`config.mk`:
```
export PLATFORM = asap7
export DESIGN_NAME = dm_access_ctrl
export DESIGN_NICKNAME = d
export VERILOG_FILES = /design/src/rtl/dm_access_ctrl_pkg.sv /design/src/rtl/dm_access_ctrl_lane.sv /design/src/rtl/dm_access_ctrl.sv
export SDC_FILE = /design/constraint.sdc
export NUM_CORES = 1
export LEC_CHECK = 0
export BUFFER_PORTS_ARGS = -buffer_cell BUFx2_ASAP7_75t_R
export CAP_MARGIN = 40
export CORE_MARGIN = 1
export CORE_UTILIZATION = 50
export CORNER = WC
export DETAILED_ROUTE_END_ITERATION = 10
export PLACE_DENSITY = 0.75
export SYNTH_ARGS = -nofsm -noshare
export SYNTH_HDL_FRONTEND = slang
export SYNTH_HIERARCHICAL = 1
export SYNTH_MINIMUM_KEEP_SIZE = 0
export SYNTH_SLANG_ARGS = --single-unit
```
`constraint.sdc`:
```
# times in ps, capacitances in fF
create_clock -name clk -period 1010 [get_ports clk]
set_input_delay 50.5 -clock clk [delete_from_list [all_inputs] [get_ports clk]]
set_output_delay 50.5 -clock clk [all_outputs]
set_load 0.5 [all_outputs]
```
`src/rtl/dm_access_ctrl_pkg.sv`:
```
// Shared encodings for the data-memory access controller: access sizes,
// controller states and the default decoded address width.
package dm_access_ctrl_pkg;

    localparam logic [1:0] SZ_BYTE = 2'b00;
    localparam logic [1:0] SZ_HALF = 2'b01;
    localparam logic [1:0] SZ_WORD = 2'b10;

    localparam int MEM_ADDR_BITS_DEF = 10;

    typedef enum logic [1:0] {
        ST_IDLE   = 2'd0,
        ST_ACCESS = 2'd1,
        ST_WRITE  = 2'd2,
        ST_RESP   = 2'd3
    } state_t;

endpackage

```
`src/rtl/dm_access_ctrl_lane.sv`:
```
// Combinational lane logic: pulls a byte/halfword lane out of a memory word with
// sign or zero extension, and merges store data into a word for read-modify-write.
module dm_lane_unit
    import dm_access_ctrl_pkg::*;
(
    input  logic [1:0]  size,
    input  logic        sgn,
    input  logic [1:0]  offset,
    input  logic [31:0] rd_word,
    input  logic [31:0] base_word,
    input  logic [31:0] wdata,
    output logic [31:0] ext_data,
    output logic [31:0] merged
);

    logic [7:0]  lane_b;
    logic [15:0] lane_h;

    always_comb begin
        lane_b   = rd_word[{offset, 3'b000} +: 8];
        lane_h   = rd_word[{offset[1], 4'b0000} +: 16];
        ext_data = rd_word;
        merged   = base_word;
        case (size)
            SZ_BYTE: begin
                ext_data = sgn ? {{24{lane_b[7]}}, lane_b} : {24'd0, lane_b};
                merged[{offset, 3'b000} +: 8] = wdata[7:0];
            end
            SZ_HALF: begin
                ext_data = sgn ? {{16{lane_h[15]}}, lane_h} : {16'd0, lane_h};
                merged[{offset[1], 4'b0000} +: 16] = wdata[15:0];
            end
            default: begin
                ext_data = rd_word;
                merged   = wdata;
            end
        endcase
    end

endmodule

```
`src/rtl/dm_access_ctrl.sv`:
```
// MEM-stage data memory controller: one request at a time, sub-word stores done
// as aligned read-modify-write, response held until the consumer takes it.
module dm_access_ctrl
    import dm_access_ctrl_pkg::*;
#(
    parameter int MEM_ADDR_BITS = MEM_ADDR_BITS_DEF,
    parameter int DATA_W        = 32
) (
    input  logic              clk,
    input  logic              rst,
    input  logic              req_valid,
    output logic              req_ready,
    input  logic              req_we,
    input  logic [1:0]        req_size,
    input  logic              req_signed,
    input  logic [31:0]       req_addr,
    input  logic [DATA_W-1:0] req_wdata,
    output logic              resp_valid,
    input  logic              resp_ready,
    output logic [DATA_W-1:0] resp_rdata,
    output logic              resp_err,
    output logic [31:0]       dm_addr,
    output logic              dm_wren,
    output logic [DATA_W-1:0] dm_wdata,
    input  logic [DATA_W-1:0] dm_rdata,
    output logic [1:0]        dbg_state
);

    // Handshakes: a transfer happens on a rising edge where valid and ready are
    // both high; the requester holds its request stable until accepted.
    state_t      state_q, state_d;
    logic        we_q, sgn_q, err_q;
    logic [1:0]  size_q;
    logic [31:0] addr_q, wdata_q, rdata_q, merge_q;
    logic [31:0] ext_data, merged;
    logic [31:0] addr_aligned;
    logic        req_err;

    assign addr_aligned = {addr_q[31:2], 2'b00};
    assign req_err = (req_size == 2'b11)
                   || (req_size == SZ_HALF && req_addr[0])
                   || (req_size == SZ_WORD && req_addr[1:0] != 2'b00)
                   || ((req_addr >> MEM_ADDR_BITS) != 32'd0);

    dm_lane_unit u_lane (
        .size      (size_q),
        .sgn       (sgn_q),
        .offset    (addr_q[1:0]),
        .rd_word   (dm_rdata),
        .base_word (merge_q),
        .wdata     (wdata_q),
        .ext_data  (ext_data),
        .merged    (merged)
    );

    always_ff @(posedge clk or posedge rst) begin
        if (rst) begin
            state_q <= ST_IDLE;
            we_q    <= 1'b0;
            sgn_q   <= 1'b0;
            err_q   <= 1'b0;
            size_q  <= 2'b00;
            addr_q  <= '0;
            wdata_q <= '0;
            rdata_q <= '0;
            merge_q <= '0;
        end else begin
            state_q <= state_d;
            case (state_q)
                ST_IDLE: if (req_valid) begin
                    we_q    <= req_we;
                    sgn_q   <= req_signed;
                    size_q  <= req_size;
                    addr_q  <= req_addr;
                    wdata_q <= req_wdata;
                    err_q   <= req_err;
                    rdata_q <= '0;
                end
                ST_ACCESS: begin
                    if (!we_q) rdata_q <= ext_data;
                    else       merge_q <= dm_rdata;
                end
                default: ;
            endcase
        end
    end

    // Memory outputs are decoded from state alone so reset kills dm_wren at once.
    always_comb begin
        state_d    = state_q;
        req_ready  = 1'b0;
        resp_valid = 1'b0;
        dm_wren    = 1'b0;
        dm_wdata   = '0;
        dm_addr    = '0;
        case (state_q)
            ST_IDLE: begin
                req_ready = 1'b1;
                if (req_valid) state_d = req_err ? ST_RESP : ST_ACCESS;
            end
            ST_ACCESS: begin
                dm_addr = addr_aligned;
                if (we_q && size_q == SZ_WORD) begin
                    dm_wren  = 1'b1;
                    dm_wdata = wdata_q;
                end
                state_d = (we_q && size_q != SZ_WORD) ? ST_WRITE : ST_RESP;
            end
            ST_WRITE: begin
                dm_addr  = addr_aligned;
                dm_wren  = 1'b1;
                dm_wdata = merged;
                state_d  = ST_RESP;
            end
            ST_RESP: begin
                dm_addr    = addr_aligned;
                resp_valid = 1'b1;
                if (resp_ready) state_d = ST_IDLE;
            end
            default: state_d = ST_IDLE;
        endcase
    end

    assign resp_rdata = resp_valid ? rdata_q : '0;
    assign resp_err   = resp_valid & err_q;
    assign dbg_state  = state_q;

endmodule

```
# Word-level counts from Yosys, hierarchy flattened
# Index checks and enable logic that the tools add are counted.
# totals
regBits,135
in_bits,104
output_inout_bits,102
# op_classes
add_sub_neg,2
n_eq_ne,12
n_shift,6
muxes,22
bitwise_logic,1
reduce_logical,17
# ops
operator,n
case mux 32 bit (2 select lines),4
2-to-1 mux 32 bit,7
bitwise mux 32 bit,2
nonzero test 32 bit,1
"variable shift 16 x 7 -> 32 bit, first input constant",1
"variable shift 8 x 7 -> 32 bit, first input constant",1
variable part select 16 x 7 -> 32 bit,1
variable part select 32 x 6 -> 16 bit,1
variable part select 32 x 6 -> 8 bit,1
variable part select 8 x 7 -> 32 bit,1
negator 5 -> 7 bit,2
"equality test 2 bit, second input constant",5
"inequality test 2 bit, second input constant",4
case mux 2 bit (4 select lines),1
"equality test 2 x 1 -> 1 bit, second input constant",3
2-to-1 mux 2 bit,3
AND reduction 2 bit,3
logical AND 1 bit,4
zero test 2 bit,2
2-to-1 mux 1 bit,4
nonzero test 2 bit,2
logical OR 1 bit,3
AND reduction 3 bit,1
OR reduction 3 bit,1
other kinds (2),2

# Longest topological paths before layout
# Gate-level depths: netlist of the first run.
# depth
depth_word,8
ltp_mapped,9
mapped_depth_nobuf,6

# Modules after synthesis
# Netlist of the first run, hierarchy kept.
# by_module_without_submodules
module,instances,cells_each,area_per_inst_um2,seq_area_each_um2
dm_access_ctrl,1,677,97.817,51.176
dm_lane_unit,1,212,21.972,0.000

# Worst setup path after synthesis of the first run
# No wires, ideal clock.
# synth_path
kind,register to output
from,register size_q[0]
to,output dm_wdata[0]
arrival_time_ps,433.8
required_time_ps,959.5
slack_ps,525.7
path_stages_with_launch,10
n_path_buf,3
cell_sequence,DFFASRHQNx1 -> INVx1 -> INVx2 -> AO21x1 -> BUFx3 -> NAND2x1 -> BUFx2 -> AO21x1 -> AO32x1 -> BUFx2
# synth_between
word_cells_on_any_way,7
cone_classes,eq/ne (2); mux (3); reduce/logical (2)
# synth_rtl
element,line_no,rtl
from (decl),dm_access_ctrl.sv:33,logic [1:0] size_q;
from (signal assigned),dm_access_ctrl.sv:73,size_q <= req_size;
equality test 2 x 1 -> 1 bit or zero test 2 bit (tied branches),dm_access_ctrl_lane.sv:24,case (size)
case mux 32 bit (2 select lines) *,dm_access_ctrl_lane.sv:24,
named net merged[0],dm_access_ctrl.sv:35,"logic [31:0] ext_data, merged;"
case mux 32 bit (2 select lines) *,dm_access_ctrl.sv:96,case (state_q)
to (decl),dm_access_ctrl.sv:24,"output logic [DATA_W-1:0] dm_wdata,"
# Mark *: on every way through the listed nets, which the timed path passes. The rest lies on a longest branch.

# Worst setup path after layout of the first run
# layout_path
from,register state_q[1] (netlist: dbg_state[1])
to,output dm_wdata[13]
# layout_between
elab_chain_len,2
word_cells_on_any_way,3
cone_classes,eq/ne (2); mux (1)
# layout_lines
element,line_no,rtl
from (decl),dm_access_ctrl.sv:31,"state_t state_q, state_d;"
from (signal assigned),dm_access_ctrl.sv:68,state_q <= state_d;
equality test 2 bit or equality test 2 x 1 -> 1 bit (tied branches),dm_access_ctrl.sv:96,
case mux 32 bit (2 select lines) *,dm_access_ctrl.sv:96,
# Mark *: on every way between the ends. The rest lies on a longest branch, timed or not.

==> results of run 1 <==
registers in the layout, summed over array words and instances, names as in the netlist:
register,flops
err_q,1
wdata_q,32
sgn_q,1
rdata_q,32
we_q,1
dbg_state,2
merge_q,32
addr_q,32
size_q,2
final cells by class:
| class | instances | area (µm²) |
|---|---|---|
| Fill cell | 1229 | 83.8 |
| Sequential cell | 135 | 51.2 |
| Timing Repair Buffer | 389 | 28.5 |
| Clock buffer | 19 | 3.65 |
| Tie cell | 137 | 5.99 |
| Tap cell | 114 | 3.32 |
| Multi-Input combinational cell | 537 | 55.0 |
| Clock inverter | 13 | 1.20 |
| Inverter | 111 | 4.99 |
power breakdown:
part           switching (µW)  internal (µW)
clock                    54.5           64.0
combinational             214            247
sequential               25.5            212
total                     294            523
cells in the final DEF (no fill, tap or decap):
cell type,netlist,layout
AND2x2,71,71
OR2x2,33,33
OA21x2,104,104
AO32x1,34,34
AOI21x1,4,4
NAND2x1,36,36
TIEHIx1,1,135
OA22x2,1,1
BUFx2,65,387
BUFx4,0,1
OA211x2,4,4
AO221x1,17,17
BUFx10,0,17
OR3x2,1,1
AND3x1,28,28
INVx6,0,3
NAND2x2,1,1
AND3x4,1,1
AO21x1,77,77
AO22x1,39,39
OR5x1,1,1
INVx5,0,2
INVx2,1,2
INVx3,2,6
OR4x1,5,5
TIELOx1,1,2
OAI21x1,2,2
BUFx6f,7,2
AOI22x1,1,1
AND2x4,3,3
AO211x2,1,1
INVx1,108,106
DFFASRHQNx1,135,135
OR3x1,18,18
AO222x2,21,21
INVx4,0,5
NOR2x1,34,34
BUFx5,0,1
per-layer routing:
layer | global-route usage [%] | vias to the layer above | wire [µm]
M1 | - | 3779 | -
M2 | 28.4 | 5482 | 1040
M3 | 25.3 | 869 | 1540
M4 | 4.35 | 189 | 430
M5 | 4.33 | 2 | 171
M6 | 0 | 0 | 0
M7 | 0 | - | 0
worst max-delay path by stage:
stage | startpoint | end | slack, ps
after global placement | size_q[1]$_DFFE_PP0P_ | dm_wdata[21] | 358
final | dbg_state[1]$_DFFE_PP0P_ | dm_wdata[13] | 196
after CTS | dbg_state[1]$_DFFE_PP0P_ | dm_wdata[21] | 207
after detailed placement | dbg_state[1]$_DFFE_PP0P_ | dm_wdata[21] | 344
after floorplan | rst | addr_q[0]$_DFFE_PP0P_ | 317
after global routing | size_q[1]$_DFFE_PP0P_ | dm_wdata[17] | 172
critical path: stages, from the launching register on:
cell and delay, ps:
DFFASRHQNx1 124, INVx3 81, OR3x2 117, INVx3 102, AND3x4 103, AO32x1 66
BUFx2 33
per-stage QoR:
step	utilization, %	hold slack, ps
finish	64.8	1.30
detailed placement	57.3	73.6
CTS	64.8	5.83
floorplan	-	42.4
global route	64.8	3.22
global placement	57.3	73.2
cells by family (layout without fill, tap and decap cells):
family          after synthesis  count (layout)  share of synthesized area [%]
other cells                   2             137                         0.0730
flops                       135             135                           42.7
buf+inv                     215             532                           11.3
simple gates                232             232                           17.3
compound gates              305             305                           28.6
what timing repair did:
action,in CTS,in global routing
setup buffers,0,0
resized for setup,0,0
hold buffers,175,0
endpoints found under the hold margin,137,0
setup endpoints to repair,0,0
==> run_summary.xml, run 1 <==
<?xml version="1.0" encoding="UTF-8"?>
<metrics>
  <group name="outcome">
    <metric name="status" unit="">finished clean</metric>
  </group>
  <group name="worst_setup_path">
    <metric name="critPathKind" unit="">flop to output port</metric>
    <metric name="critical_path.reg2reg.startpoint" unit="">size_q[1]$_DFFE_PP0P_</metric>
    <metric name="cp.required" unit="ps">960</metric>
    <metric name="worst-path-max-fanout" unit="">35</metric>
    <metric name="reg2reg_setup_slack" unit="ps">355</metric>
    <metric name="worst_setup_path_start_kind" unit="">flop</metric>
    <metric name="cp_data_arrival_time" unit="ps">763</metric>
    <metric name="worst_r2r_endpoint" unit="">rdata_q[10]$_DFFE_PP0P_</metric>
    <metric name="reg2regPathDepth" unit="">6</metric>
    <metric name="critPathCaptureType" unit="">output port</metric>
  </group>
  <group name="drt">
    <metric name="drtIter0Drc" unit="">416</metric>
    <metric name="wl_per_cell" unit="µm">2.19</metric>
    <metric name="via_count" unit="">10321</metric>
    <metric name="ant_nets" unit="">0</metric>
    <metric name="drt_drc_violations_left" unit="">0</metric>
    <metric name="routed_wire_length" unit="mm">3.19</metric>
    <metric name="drt_pass_1_iters" unit="">5</metric>
    <metric name="per_cell_via_count_in_the_routed_design" unit="">7.09</metric>
  </group>
  <group name="clocking">
    <metric name="cts-buffers-inserted" unit="">17</metric>
    <metric name="cts.root.buffer_cell" unit="">BUFx4</metric>
    <metric name="clock-sinks" unit="">135</metric>
    <metric name="insertion_delay" unit="ps">124</metric>
    <metric name="cts_max_path_buffers" unit="">2</metric>
    <metric name="cts.htree.levels" unit="">4</metric>
    <metric name="cts_tree" unit="">built</metric>
    <metric name="clkSlewWorstSetupHoldPaths" unit="ps">25</metric>
  </group>
  <group name="final_layout">
    <metric name="synthToLayoutAreaGrowth" unit="%">28.5</metric>
    <metric name="drive_above_1_share" unit="%">49.7</metric>
    <metric name="finish.instance_area" unit="µm²">154</metric>
    <metric name="num-nets-final" unit="">1432</metric>
    <metric name="final-instance-count-excl-fill" unit="">1455</metric>
    <metric name="diodes_inserted" unit="">0</metric>
  </group>
  <group name="pwr">
    <metric name="design_power_total" unit="µW">819</metric>
    <metric name="power_per_cell_area" unit="nW/µm²">5320</metric>
    <metric name="max-vdd-ir-drop" unit="mV">1.75</metric>
    <metric name="leakagePower" unit="µW">1.53</metric>
  </group>
  <group name="yosys">
    <metric name="most_repeated_cell_in_the_gate_level_netlist_after_synthesis" unit="">DFFASRHQNx1</metric>
    <metric name="number_of_warnings_printed_during_yosys_synthesis" unit="">33</metric>
    <metric name="synth_cells" unit="">889</metric>
    <metric name="synth_sequential_area_ratio" unit="%">42.7</metric>
    <metric name="post_synth_main_area_contributors" unit="">DFFASRHQNx1 43%, OA21x2 8.9%, AO21x1 5.6%</metric>
    <metric name="synth_largest_type_area_fraction" unit="%">42.7</metric>
    <metric name="synth_cell_types" unit="">33</metric>
    <metric name="ys_seq_elements" unit="">135</metric>
    <metric name="synth_top_area_cell" unit="">DFFASRHQNx1</metric>
    <metric name="synth_common_cells" unit="">135 x DFFASRHQNx1, 108 x INVx1, 104 x OA21x2</metric>
    <metric name="netlist_area" unit="µm²">120</metric>
    <metric name="post_synth.cell_area_avg" unit="µm²">0.135</metric>
    <metric name="async_reset_ff_share" unit="%">100</metric>
    <metric name="synth_top_flop_cell" unit="">DFFASRHQNx1</metric>
  </group>
  <group name="floorplan">
    <metric name="die_w" unit="µm">17.5</metric>
    <metric name="die_area" unit="µm²">305</metric>
    <metric name="num_rows" unit="">57</metric>
    <metric name="core_region_area" unit="µm²">238</metric>
    <metric name="chipHeight" unit="µm">17.5</metric>
    <metric name="pin_count" unit="">206</metric>
    <metric name="floorplan.initialDensity" unit="%">50.4</metric>
  </group>
  <group name="sta">
    <metric name="setup_slack_of_the_critical_path_after_layout" unit="ps">196</metric>
    <metric name="period_minus_slack" unit="ps">814</metric>
    <metric name="final_min_period_over_clock_period" unit="%">80.6</metric>
    <metric name="setup_violations" unit="">0</metric>
    <metric name="timing.setup.tns" unit="ps">0</metric>
    <metric name="final.setup_skew" unit="ps">7.27</metric>
    <metric name="hold_viol_final" unit="">0</metric>
    <metric name="slew_headroom" unit="%">12.9</metric>
    <metric name="max_freq" unit="MHz">1230</metric>
    <metric name="unrepaired_setup_endpoints_after_global_routing" unit="">no</metric>
    <metric name="worstMarginPinSlew" unit="ps">279</metric>
    <metric name="maxSlewViolCount" unit="">0</metric>
  </group>
  <group name="placed_design">
    <metric name="place_congestion" unit="">0.585</metric>
    <metric name="dp_hpwl" unit="mm">2.23</metric>
    <metric name="post-place-ws" unit="ps">344</metric>
    <metric name="post_dp_cell_area" unit="µm²">136</metric>
    <metric name="post-place-cells" unit="">1248</metric>
    <metric name="numPortBuffers" unit="">203</metric>
  </group>
  <group name="global_route">
    <metric name="global_route_wire_length_before_repair" unit="mm">4.91</metric>
    <metric name="groute.usage.overall" unit="%">12.7</metric>
    <metric name="maximum_number_of_pins_on_one_net_before_global_route_repair" unit="">101</metric>
    <metric name="number_of_global_route_vias_before_repair" unit="">9541</metric>
    <metric name="grt_overflow_total" unit="">0</metric>
  </group>
  <group name="worst_hold_path">
    <metric name="min_path_type" unit="">input pin to asynchronous set/reset pin</metric>
  </group>
  <group name="job">
    <metric name="count_of_max_cap_constraint_violations" unit="">0</metric>
  </group>
</metrics>
(Power assumes the default switching activity.)
==> inputs of run 2 (changes only) <==
Settings changed: PLACE_DENSITY 0.75 to 0.78.
Clock period 1010 ps to 690 ps, I/O delays scaled along.
==> run_summary.xml, run 2 (synthesis results as in run 1) <==
<?xml version="1.0" encoding="UTF-8"?>
<metrics>
  <group name="final_layout">
    <metric name="drive_above_1_share" unit="%">53.0</metric>
    <metric name="diodes_inserted" unit="">0</metric>
    <metric name="num-nets-final" unit="">1520</metric>
    <metric name="nFillCells" unit="">1057</metric>
    <metric name="synthToLayoutAreaGrowth" unit="%">35.6</metric>
    <metric name="final_cell_mix" unit="">471 x BUFx2, 135 x DFFASRHQNx1, 135 x TIEHIx1</metric>
    <metric name="seq_area" unit="µm²">51.2</metric>
    <metric name="final-instance-count-excl-fill" unit="">1543</metric>
    <metric name="multi_input_area" unit="µm²">55.1</metric>
    <metric name="layout.cells.most_common" unit="">BUFx2</metric>
  </group>
  <group name="floorplan">
    <metric name="core_region_area" unit="µm²">238</metric>
    <metric name="die_area" unit="µm²">305</metric>
    <metric name="pin_count" unit="">206</metric>
    <metric name="floorplan.initialDensity" unit="%">50.4</metric>
    <metric name="num_rows" unit="">57</metric>
    <metric name="chipHeight" unit="µm">17.5</metric>
    <metric name="die_w" unit="µm">17.5</metric>
  </group>
  <group name="sta">
    <metric name="worstMarginPinSlew" unit="ps">290</metric>
    <metric name="maxSlewViolCount" unit="">0</metric>
    <metric name="final.setup_skew" unit="ps">9.55</metric>
    <metric name="final_min_period_over_clock_period" unit="%">97.5</metric>
    <metric name="setup_slack_of_the_critical_path_after_layout" unit="ps">17.5</metric>
    <metric name="timing.setup.tns" unit="ps">0</metric>
    <metric name="period_minus_slack" unit="ps">673</metric>
    <metric name="unrepaired_setup_endpoints_after_global_routing" unit="">no</metric>
    <metric name="setup_violations" unit="">0</metric>
    <metric name="slew_headroom" unit="%">9.27</metric>
    <metric name="max_freq" unit="MHz">1490</metric>
    <metric name="hold_viol_final" unit="">0</metric>
  </group>
  <group name="pwr">
    <metric name="power_frac_comb" unit="%">57.8</metric>
    <metric name="pwr-share-clk" unit="%">14.6</metric>
    <metric name="design_power_total" unit="µW">1270</metric>
    <metric name="power.share.switching" unit="%">36.2</metric>
    <metric name="power_per_cell_area" unit="nW/µm²">7800</metric>
    <metric name="max-vdd-ir-drop" unit="mV">3.04</metric>
    <metric name="share_seq_of_total_power" unit="%">27.6</metric>
    <metric name="leakagePower" unit="µW">1.63</metric>
    <metric name="switching_power" unit="µW">459</metric>
    <metric name="cell_internal_pwr" unit="µW">806</metric>
  </group>
  <group name="job">
    <metric name="count_of_max_cap_constraint_violations" unit="">0</metric>
  </group>
  <group name="global_route">
    <metric name="groute.usage.overall" unit="%">13.4</metric>
    <metric name="number_of_global_route_vias_before_repair" unit="">10011</metric>
    <metric name="maximum_number_of_pins_on_one_net_before_global_route_repair" unit="">71</metric>
    <metric name="grt_overflow_total" unit="">0</metric>
    <metric name="global_route_wire_length_before_repair" unit="mm">5.20</metric>
  </group>
  <group name="worst_setup_path">
    <metric name="reg2regPathDepth" unit="">5</metric>
    <metric name="worst_r2r_endpoint" unit="">wdata_q[19]$_DFFE_PP0P_</metric>
    <metric name="critPathCaptureType" unit="">output port</metric>
    <metric name="worst-path-max-fanout" unit="">15</metric>
    <metric name="reg2reg_setup_slack" unit="ps">138</metric>
    <metric name="cp_data_arrival_time" unit="ps">638</metric>
    <metric name="cp.required" unit="ps">656</metric>
    <metric name="critical_path.reg2reg.startpoint" unit="">dbg_state[0]$_DFFE_PP0P_</metric>
    <metric name="critPathKind" unit="">flop to output port</metric>
    <metric name="worst_setup_path_start_kind" unit="">flop</metric>
  </group>
  <group name="drt">
    <metric name="drt_pass_1_iters" unit="">4</metric>
    <metric name="drt_drc_violations_left" unit="">0</metric>
    <metric name="routed_wire_length" unit="mm">3.38</metric>
    <metric name="wl_per_cell" unit="µm">2.19</metric>
    <metric name="via_count" unit="">11054</metric>
    <metric name="drtIter0Drc" unit="">305</metric>
    <metric name="per_cell_via_count_in_the_routed_design" unit="">7.16</metric>
    <metric name="ant_nets" unit="">0</metric>
  </group>
  <group name="placed_design">
    <metric name="post-place-ws" unit="ps">112</metric>
    <metric name="place_congestion" unit="">0.591</metric>
    <metric name="numPortBuffers" unit="">203</metric>
    <metric name="post-place-cells" unit="">1251</metric>
    <metric name="dp_hpwl" unit="mm">2.21</metric>
  </group>
  <group name="clocking">
    <metric name="cts_tree" unit="">built</metric>
    <metric name="clkSlewWorstSetupHoldPaths" unit="ps">25</metric>
    <metric name="cts-buffers-inserted" unit="">17</metric>
    <metric name="cts.root.buffer_cell" unit="">BUFx4</metric>
    <metric name="insertion_delay" unit="ps">126</metric>
    <metric name="cts.htree.levels" unit="">4</metric>
    <metric name="setup_bufs_post_cts" unit="">0</metric>
    <metric name="cts_max_path_buffers" unit="">2</metric>
    <metric name="clock-sinks" unit="">135</metric>
  </group>
  <group name="worst_hold_path">
    <metric name="min_from" unit="">dm_rdata[14]</metric>
    <metric name="min_path_type" unit="">input pin to flop</metric>
    <metric name="worst_hold_endpoint" unit="">merge_q[14]$_DFFE_PP0P_</metric>
    <metric name="hold_path_depth" unit="">4</metric>
  </group>
  <group name="outcome">
    <metric name="status" unit="">finished clean</metric>
  </group>
</metrics>
[run 2: worst max-delay path by stage]
stage                                        start               endpoint  slack, ps  depth (start not counted)
after floorplan                                rst  addr_q[0]$_DFFE_PP0P_         13                          1
after global placement       size_q[0]$_DFFE_PP0P_           dm_wdata[14]        115                          6
after detailed placement     size_q[0]$_DFFE_PP0P_            dm_wdata[8]        112                          6
after CTS                 dbg_state[1]$_DFFE_PP0P_           dm_wdata[30]          4                          6
after global routing         size_q[0]$_DFFE_PP0P_            dm_wdata[1]          2                          7
final                        size_q[0]$_DFFE_PP0P_            dm_wdata[1]         17                          7
[run 2: metrics by stage]
step                utilization (%)  hold WS (ps)  cell area [µm²]
detailed placement             57.5          56.6              137
finish                         68.3          6.02              162
floorplan                         -          26.4              126
CTS                            68.2         -19.8              162
global placement               57.4          56.1              137
global route                   68.3         0.234              162
[run 2: worst max-delay path, stage by stage (launching register included)]
cell and delay [ps]:
DFFASRHQNx1 113, INVx2 63, INVx2 45, AO21x1 68
NAND2x1 97, AO21x1 53, AO32x1 40, BUFx2 30
[run 2: repair_timing]
action / in CTS / in global routing
setup endpoints to repair: 20 / 32
hold endpoints to repair: 185 / 3
hold buffers: 257 / 3
resized for setup: 3 / 3
[run 2: routing by layer]
layer	wire (µm)	vias up	global-route usage [%]
M3	1660	1138	27.2
M1	-	3955	-
M4	522	169	4.02
M6	0	0	0
M2	1050	5792	30.3
M5	154	0	4.07
M7	0	-	0
[run 2: area by class of cell]
cell class / instances / area share (%)
Inverter: 111 / 3.12
Clock buffer: 17 / 2.07
Sequential cell: 135 / 31.5
Tap cell: 114 / 2.05
Tie cell: 137 / 3.69
Multi-Input combinational cell: 537 / 33.9
Clock inverter: 15 / 2.01
Timing Repair Buffer: 477 / 21.6
[run 2: power by group through the flow]
stage	Clock, µW	Sequential [µW]	Combinational [µW]
2_1_floorplan	0	348	555
3_3_place_gp	0	351	642
3_5_place_dp	0	352	648
4_1_cts	185	349	717
5_1_grt	192	354	761
6_report	185	350	732
==> inputs of run 3 (changes only) <==
Settings changed: ABC_CLOCK_PERIOD_IN_PS set to 690, GPL_TIMING_DRIVEN set to 0, PLACE_DENSITY 0.78 to 0.79, SYNTH_HIERARCHICAL 1 to not set, SYNTH_MINIMUM_KEEP_SIZE 0 to not set.
==> run_summary.xml, run 3 <==
<?xml version="1.0" encoding="UTF-8"?>
<metrics>
  <group name="yosys">
    <metric name="most_repeated_cell_in_the_gate_level_netlist_after_synthesis" unit="">DFFASRHQNx1</metric>
    <metric name="number_of_warnings_printed_during_yosys_synthesis" unit="">1</metric>
    <metric name="synth_sequential_area_ratio" unit="%">45.1</metric>
    <metric name="synth_cells" unit="">783</metric>
    <metric name="synth_cell_types" unit="">30</metric>
    <metric name="synth_top_area_cell" unit="">DFFASRHQNx1</metric>
    <metric name="synth_compound_gate_area_share" unit="%">29.4</metric>
    <metric name="ys_seq_elements" unit="">135</metric>
    <metric name="post_synth.cell_area_avg" unit="µm²">0.145</metric>
    <metric name="synth-xor-area-share" unit="%">0</metric>
    <metric name="netlist_area" unit="µm²">114</metric>
    <metric name="synth_largest_type_area_fraction" unit="%">45.1</metric>
    <metric name="synth_top_flop_cell" unit="">DFFASRHQNx1</metric>
    <metric name="synth_common_cells" unit="">135 x DFFASRHQNx1, 131 x OA21x2, 101 x NAND2x1</metric>
    <metric name="synthSimpleGateAreaFrac" unit="%">19.5</metric>
    <metric name="post_synth_main_area_contributors" unit="">DFFASRHQNx1 45%, OA21x2 12%, NAND2x1 7.8%</metric>
    <metric name="yosys.area_share.adder" unit="%">0</metric>
    <metric name="synth_comb_area_leader" unit="">compound AO/OA/AOI/OAI gates</metric>
    <metric name="async_reset_ff_share" unit="%">100</metric>
  </group>
  <group name="worst_hold_path">
    <metric name="hold_path_depth" unit="">4</metric>
    <metric name="worst_hold_endpoint" unit="">merge_q[9]$_DFFE_PP0P_</metric>
    <metric name="min_from" unit="">dm_rdata[9]</metric>
    <metric name="min_path_type" unit="">input pin to flop</metric>
  </group>
  <group name="placed_design">
    <metric name="dp_hpwl" unit="mm">2.31</metric>
    <metric name="post_dp_cell_area" unit="µm²">139</metric>
    <metric name="place_congestion" unit="">0.597</metric>
    <metric name="numPortBuffers" unit="">203</metric>
    <metric name="post-place-cells" unit="">1234</metric>
  </group>
  <group name="worst_setup_path">
    <metric name="worst-path-max-fanout" unit="">9</metric>
    <metric name="reg2reg_setup_slack" unit="ps">207</metric>
    <metric name="critical_path.reg2reg.startpoint" unit="">dbg_state[1]$_DFFE_PP0P_</metric>
    <metric name="critical_path.max_stage_delay" unit="ps">126</metric>
    <metric name="path_common_cell" unit="">BUFx2</metric>
    <metric name="worst_setup_path_start_kind" unit="">flop</metric>
    <metric name="worst_r2r_endpoint" unit="">wdata_q[28]$_DFFE_PP0P_</metric>
    <metric name="critPathKind" unit="">flop to output port</metric>
    <metric name="critPathCaptureType" unit="">output port</metric>
    <metric name="path_cells" unit="">INVx1 -&gt; AND2x4 -&gt; NOR2x1 -&gt; OR2x2 -&gt; BUFx2 -&gt; OAI22x1 -&gt; BUFx2</metric>
    <metric name="cp.required" unit="ps">656</metric>
    <metric name="timing.critical_path.slowest_stage_cell" unit="">DFFASRHQNx1</metric>
    <metric name="cp_data_arrival_time" unit="ps">588</metric>
    <metric name="reg2regPathDepth" unit="">7</metric>
  </group>
  <group name="sta">
    <metric name="worstMarginPinSlew" unit="ps">189</metric>
    <metric name="maxSlewViolCount" unit="">0</metric>
    <metric name="timing.setup.tns" unit="ps">0</metric>
    <metric name="period_minus_slack" unit="ps">622</metric>
    <metric name="final_min_period_over_clock_period" unit="%">90.2</metric>
    <metric name="unrepaired_setup_endpoints_after_global_routing" unit="">no</metric>
    <metric name="slew_headroom" unit="%">40.9</metric>
    <metric name="hold_viol_final" unit="">0</metric>
    <metric name="setup_violations" unit="">0</metric>
    <metric name="max_freq" unit="MHz">1610</metric>
    <metric name="final.setup_skew" unit="ps">6.85</metric>
  </group>
  <group name="clocking">
    <metric name="clkSlewWorstSetupHoldPaths" unit="ps">22</metric>
    <metric name="cts.htree.levels" unit="">4</metric>
    <metric name="cts_tree" unit="">built</metric>
    <metric name="cts_max_path_buffers" unit="">2</metric>
    <metric name="insertion_delay" unit="ps">123</metric>
    <metric name="cts-buffers-inserted" unit="">17</metric>
    <metric name="clock-sinks" unit="">135</metric>
    <metric name="cts.root.buffer_cell" unit="">BUFx4</metric>
  </group>
  <group name="floorplan">
    <metric name="die_area" unit="µm²">291</metric>
    <metric name="core_region_area" unit="µm²">223</metric>
    <metric name="floorplan.initialDensity" unit="%">51.0</metric>
    <metric name="die_w" unit="µm">17.1</metric>
    <metric name="pin_count" unit="">206</metric>
    <metric name="chipHeight" unit="µm">17.1</metric>
    <metric name="num_rows" unit="">55</metric>
  </group>
  <group name="final_layout">
    <metric name="finish.instance_area" unit="µm²">164</metric>
    <metric name="seq_area" unit="µm²">51.2</metric>
    <metric name="final_cell_mix" unit="">543 x BUFx2, 135 x DFFASRHQNx1, 135 x TIEHIx1</metric>
    <metric name="diodes_inserted" unit="">0</metric>
    <metric name="layout.cells.most_common" unit="">BUFx2</metric>
    <metric name="num-nets-final" unit="">1533</metric>
    <metric name="multi_input_area" unit="µm²">55.6</metric>
    <metric name="final-instance-count-excl-fill" unit="">1549</metric>
    <metric name="nFillCells" unit="">1083</metric>
    <metric name="synthToLayoutAreaGrowth" unit="%">44.6</metric>
    <metric name="drive_above_1_share" unit="%">54.7</metric>
  </group>
  <group name="drt">
    <metric name="drt_drc_violations_left" unit="">0</metric>
    <metric name="via_count" unit="">10764</metric>
    <metric name="ant_nets" unit="">0</metric>
    <metric name="routed_wire_length" unit="mm">3.46</metric>
    <metric name="drtIter0Drc" unit="">232</metric>
    <metric name="wl_per_cell" unit="µm">2.23</metric>
    <metric name="per_cell_via_count_in_the_routed_design" unit="">6.95</metric>
    <metric name="drt_pass_1_iters" unit="">5</metric>
  </group>
  <group name="global_route">
    <metric name="grt_overflow_total" unit="">0</metric>
    <metric name="global_route_wire_length_before_repair" unit="mm">5.20</metric>
    <metric name="number_of_global_route_vias_before_repair" unit="">10140</metric>
    <metric name="groute.usage.overall" unit="%">14.3</metric>
    <metric name="maximum_number_of_pins_on_one_net_before_global_route_repair" unit="">42</metric>
  </group>
  <group name="job">
    <metric name="count_of_max_cap_constraint_violations" unit="">0</metric>
  </group>
  <group name="pwr">
    <metric name="cell_internal_pwr" unit="µW">834</metric>
    <metric name="power_frac_comb" unit="%">55.3</metric>
    <metric name="switching_power" unit="µW">488</metric>
    <metric name="power_per_cell_area" unit="nW/µm²">8060</metric>
    <metric name="power.share.switching" unit="%">36.8</metric>
    <metric name="design_power_total" unit="µW">1320</metric>
    <metric name="leakagePower" unit="µW">1.70</metric>
    <metric name="share_seq_of_total_power" unit="%">31.9</metric>
    <metric name="pwr-share-clk" unit="%">12.9</metric>
    <metric name="max-vdd-ir-drop" unit="mV">2.92</metric>
  </group>
  <group name="outcome">
    <metric name="status" unit="">finished clean</metric>
  </group>
</metrics>
-- run 3: logic make-up (layout without fill, tap and decap cells) --
kind of cell / Yosys count / after routing
compound gates: 290 / 290
buf+inv: 105 / 626
flops: 135 / 135
other cells: 2 / 137
simple gates: 251 / 251
-- run 3: cell type report --
cell class,count,area share [%]
Tap cell,110,1.95
Clock buffer,19,2.28
Clock inverter,10,0.666
Timing Repair Buffer,492,22.3
Buffer,63,2.95
Sequential cell,135,31.2
Multi-Input combinational cell,541,33.9
Tie cell,137,3.65
Inverter,42,1.16
-- run 3: how the worst max path moves through the flow --
stage / from / endpoint / slack [ps]
2_1_floorplan: rst / addr_q[0]$_DFFE_PP0P_ / 13
3_3_place_gp: rst / rdata_q[2]$_DFFE_PP0P_ / -200
3_5_place_dp: addr_q[1]$_DFFE_PP0P_ / dm_wdata[6] / 203
4_1_cts: addr_q[1]$_DFFE_PP0P_ / dm_wdata[6] / 71
5_1_grt: addr_q[1]$_DFFE_PP0P_ / dm_wdata[6] / 47
6_report: addr_q[1]$_DFFE_PP0P_ / dm_wdata[6] / 68
-- run 3: power groups by stage --
stage | clock network, µW | logic, µW | registers (µW)
after floorplan | 0 | 496 | 403
after global placement | 0 | 635 | 424
after detailed placement | 0 | 643 | 421
after CTS | 170 | 717 | 419
after global routing | 176 | 762 | 426
final | 170 | 732 | 422
-- run 3: what timing repair did --
action,CTS,global route
setup buffers,0,0
hold buffers,254,32
hold endpoints to repair,167,41
gates resized for setup,0,0
-- run 3: stage by stage --
| stage | utilization (%) | hold slack (ps) | setup slack [ps] |
|---|---|---|---|
| final | 73.7 | 3.69 | 67.7 |
| after CTS | 72.6 | -49.3 | 70.6 |
| after floorplan | - | 27.9 | 12.8 |
| after detailed placement | 62.1 | 58.4 | 203 |
| after global placement | 61.7 | 58.3 | -200 |
| after global routing | 73.7 | 0.325 | 47.2 |
-- run 3: per-layer routing --
metal  global-route usage, %  vias to the layer above  routed length, µm
M1                         -                     3875                  -
M2                      30.0                     5717               1020
M3                      30.5                     1034               1760
M4                      5.70                      132                549
M5                      3.45                        4                117
M6                         0                        2                  2
M7                         0                        -                  2
-- run 3: worst max-delay path: cells and delay by family, from the launching register on --
kind	cells	cell delay (ps)
AO/OA/AOI/OAI	1	29
buffers and inverters	3	149
flip-flops	1	126
AND/OR/NAND/NOR	3	156
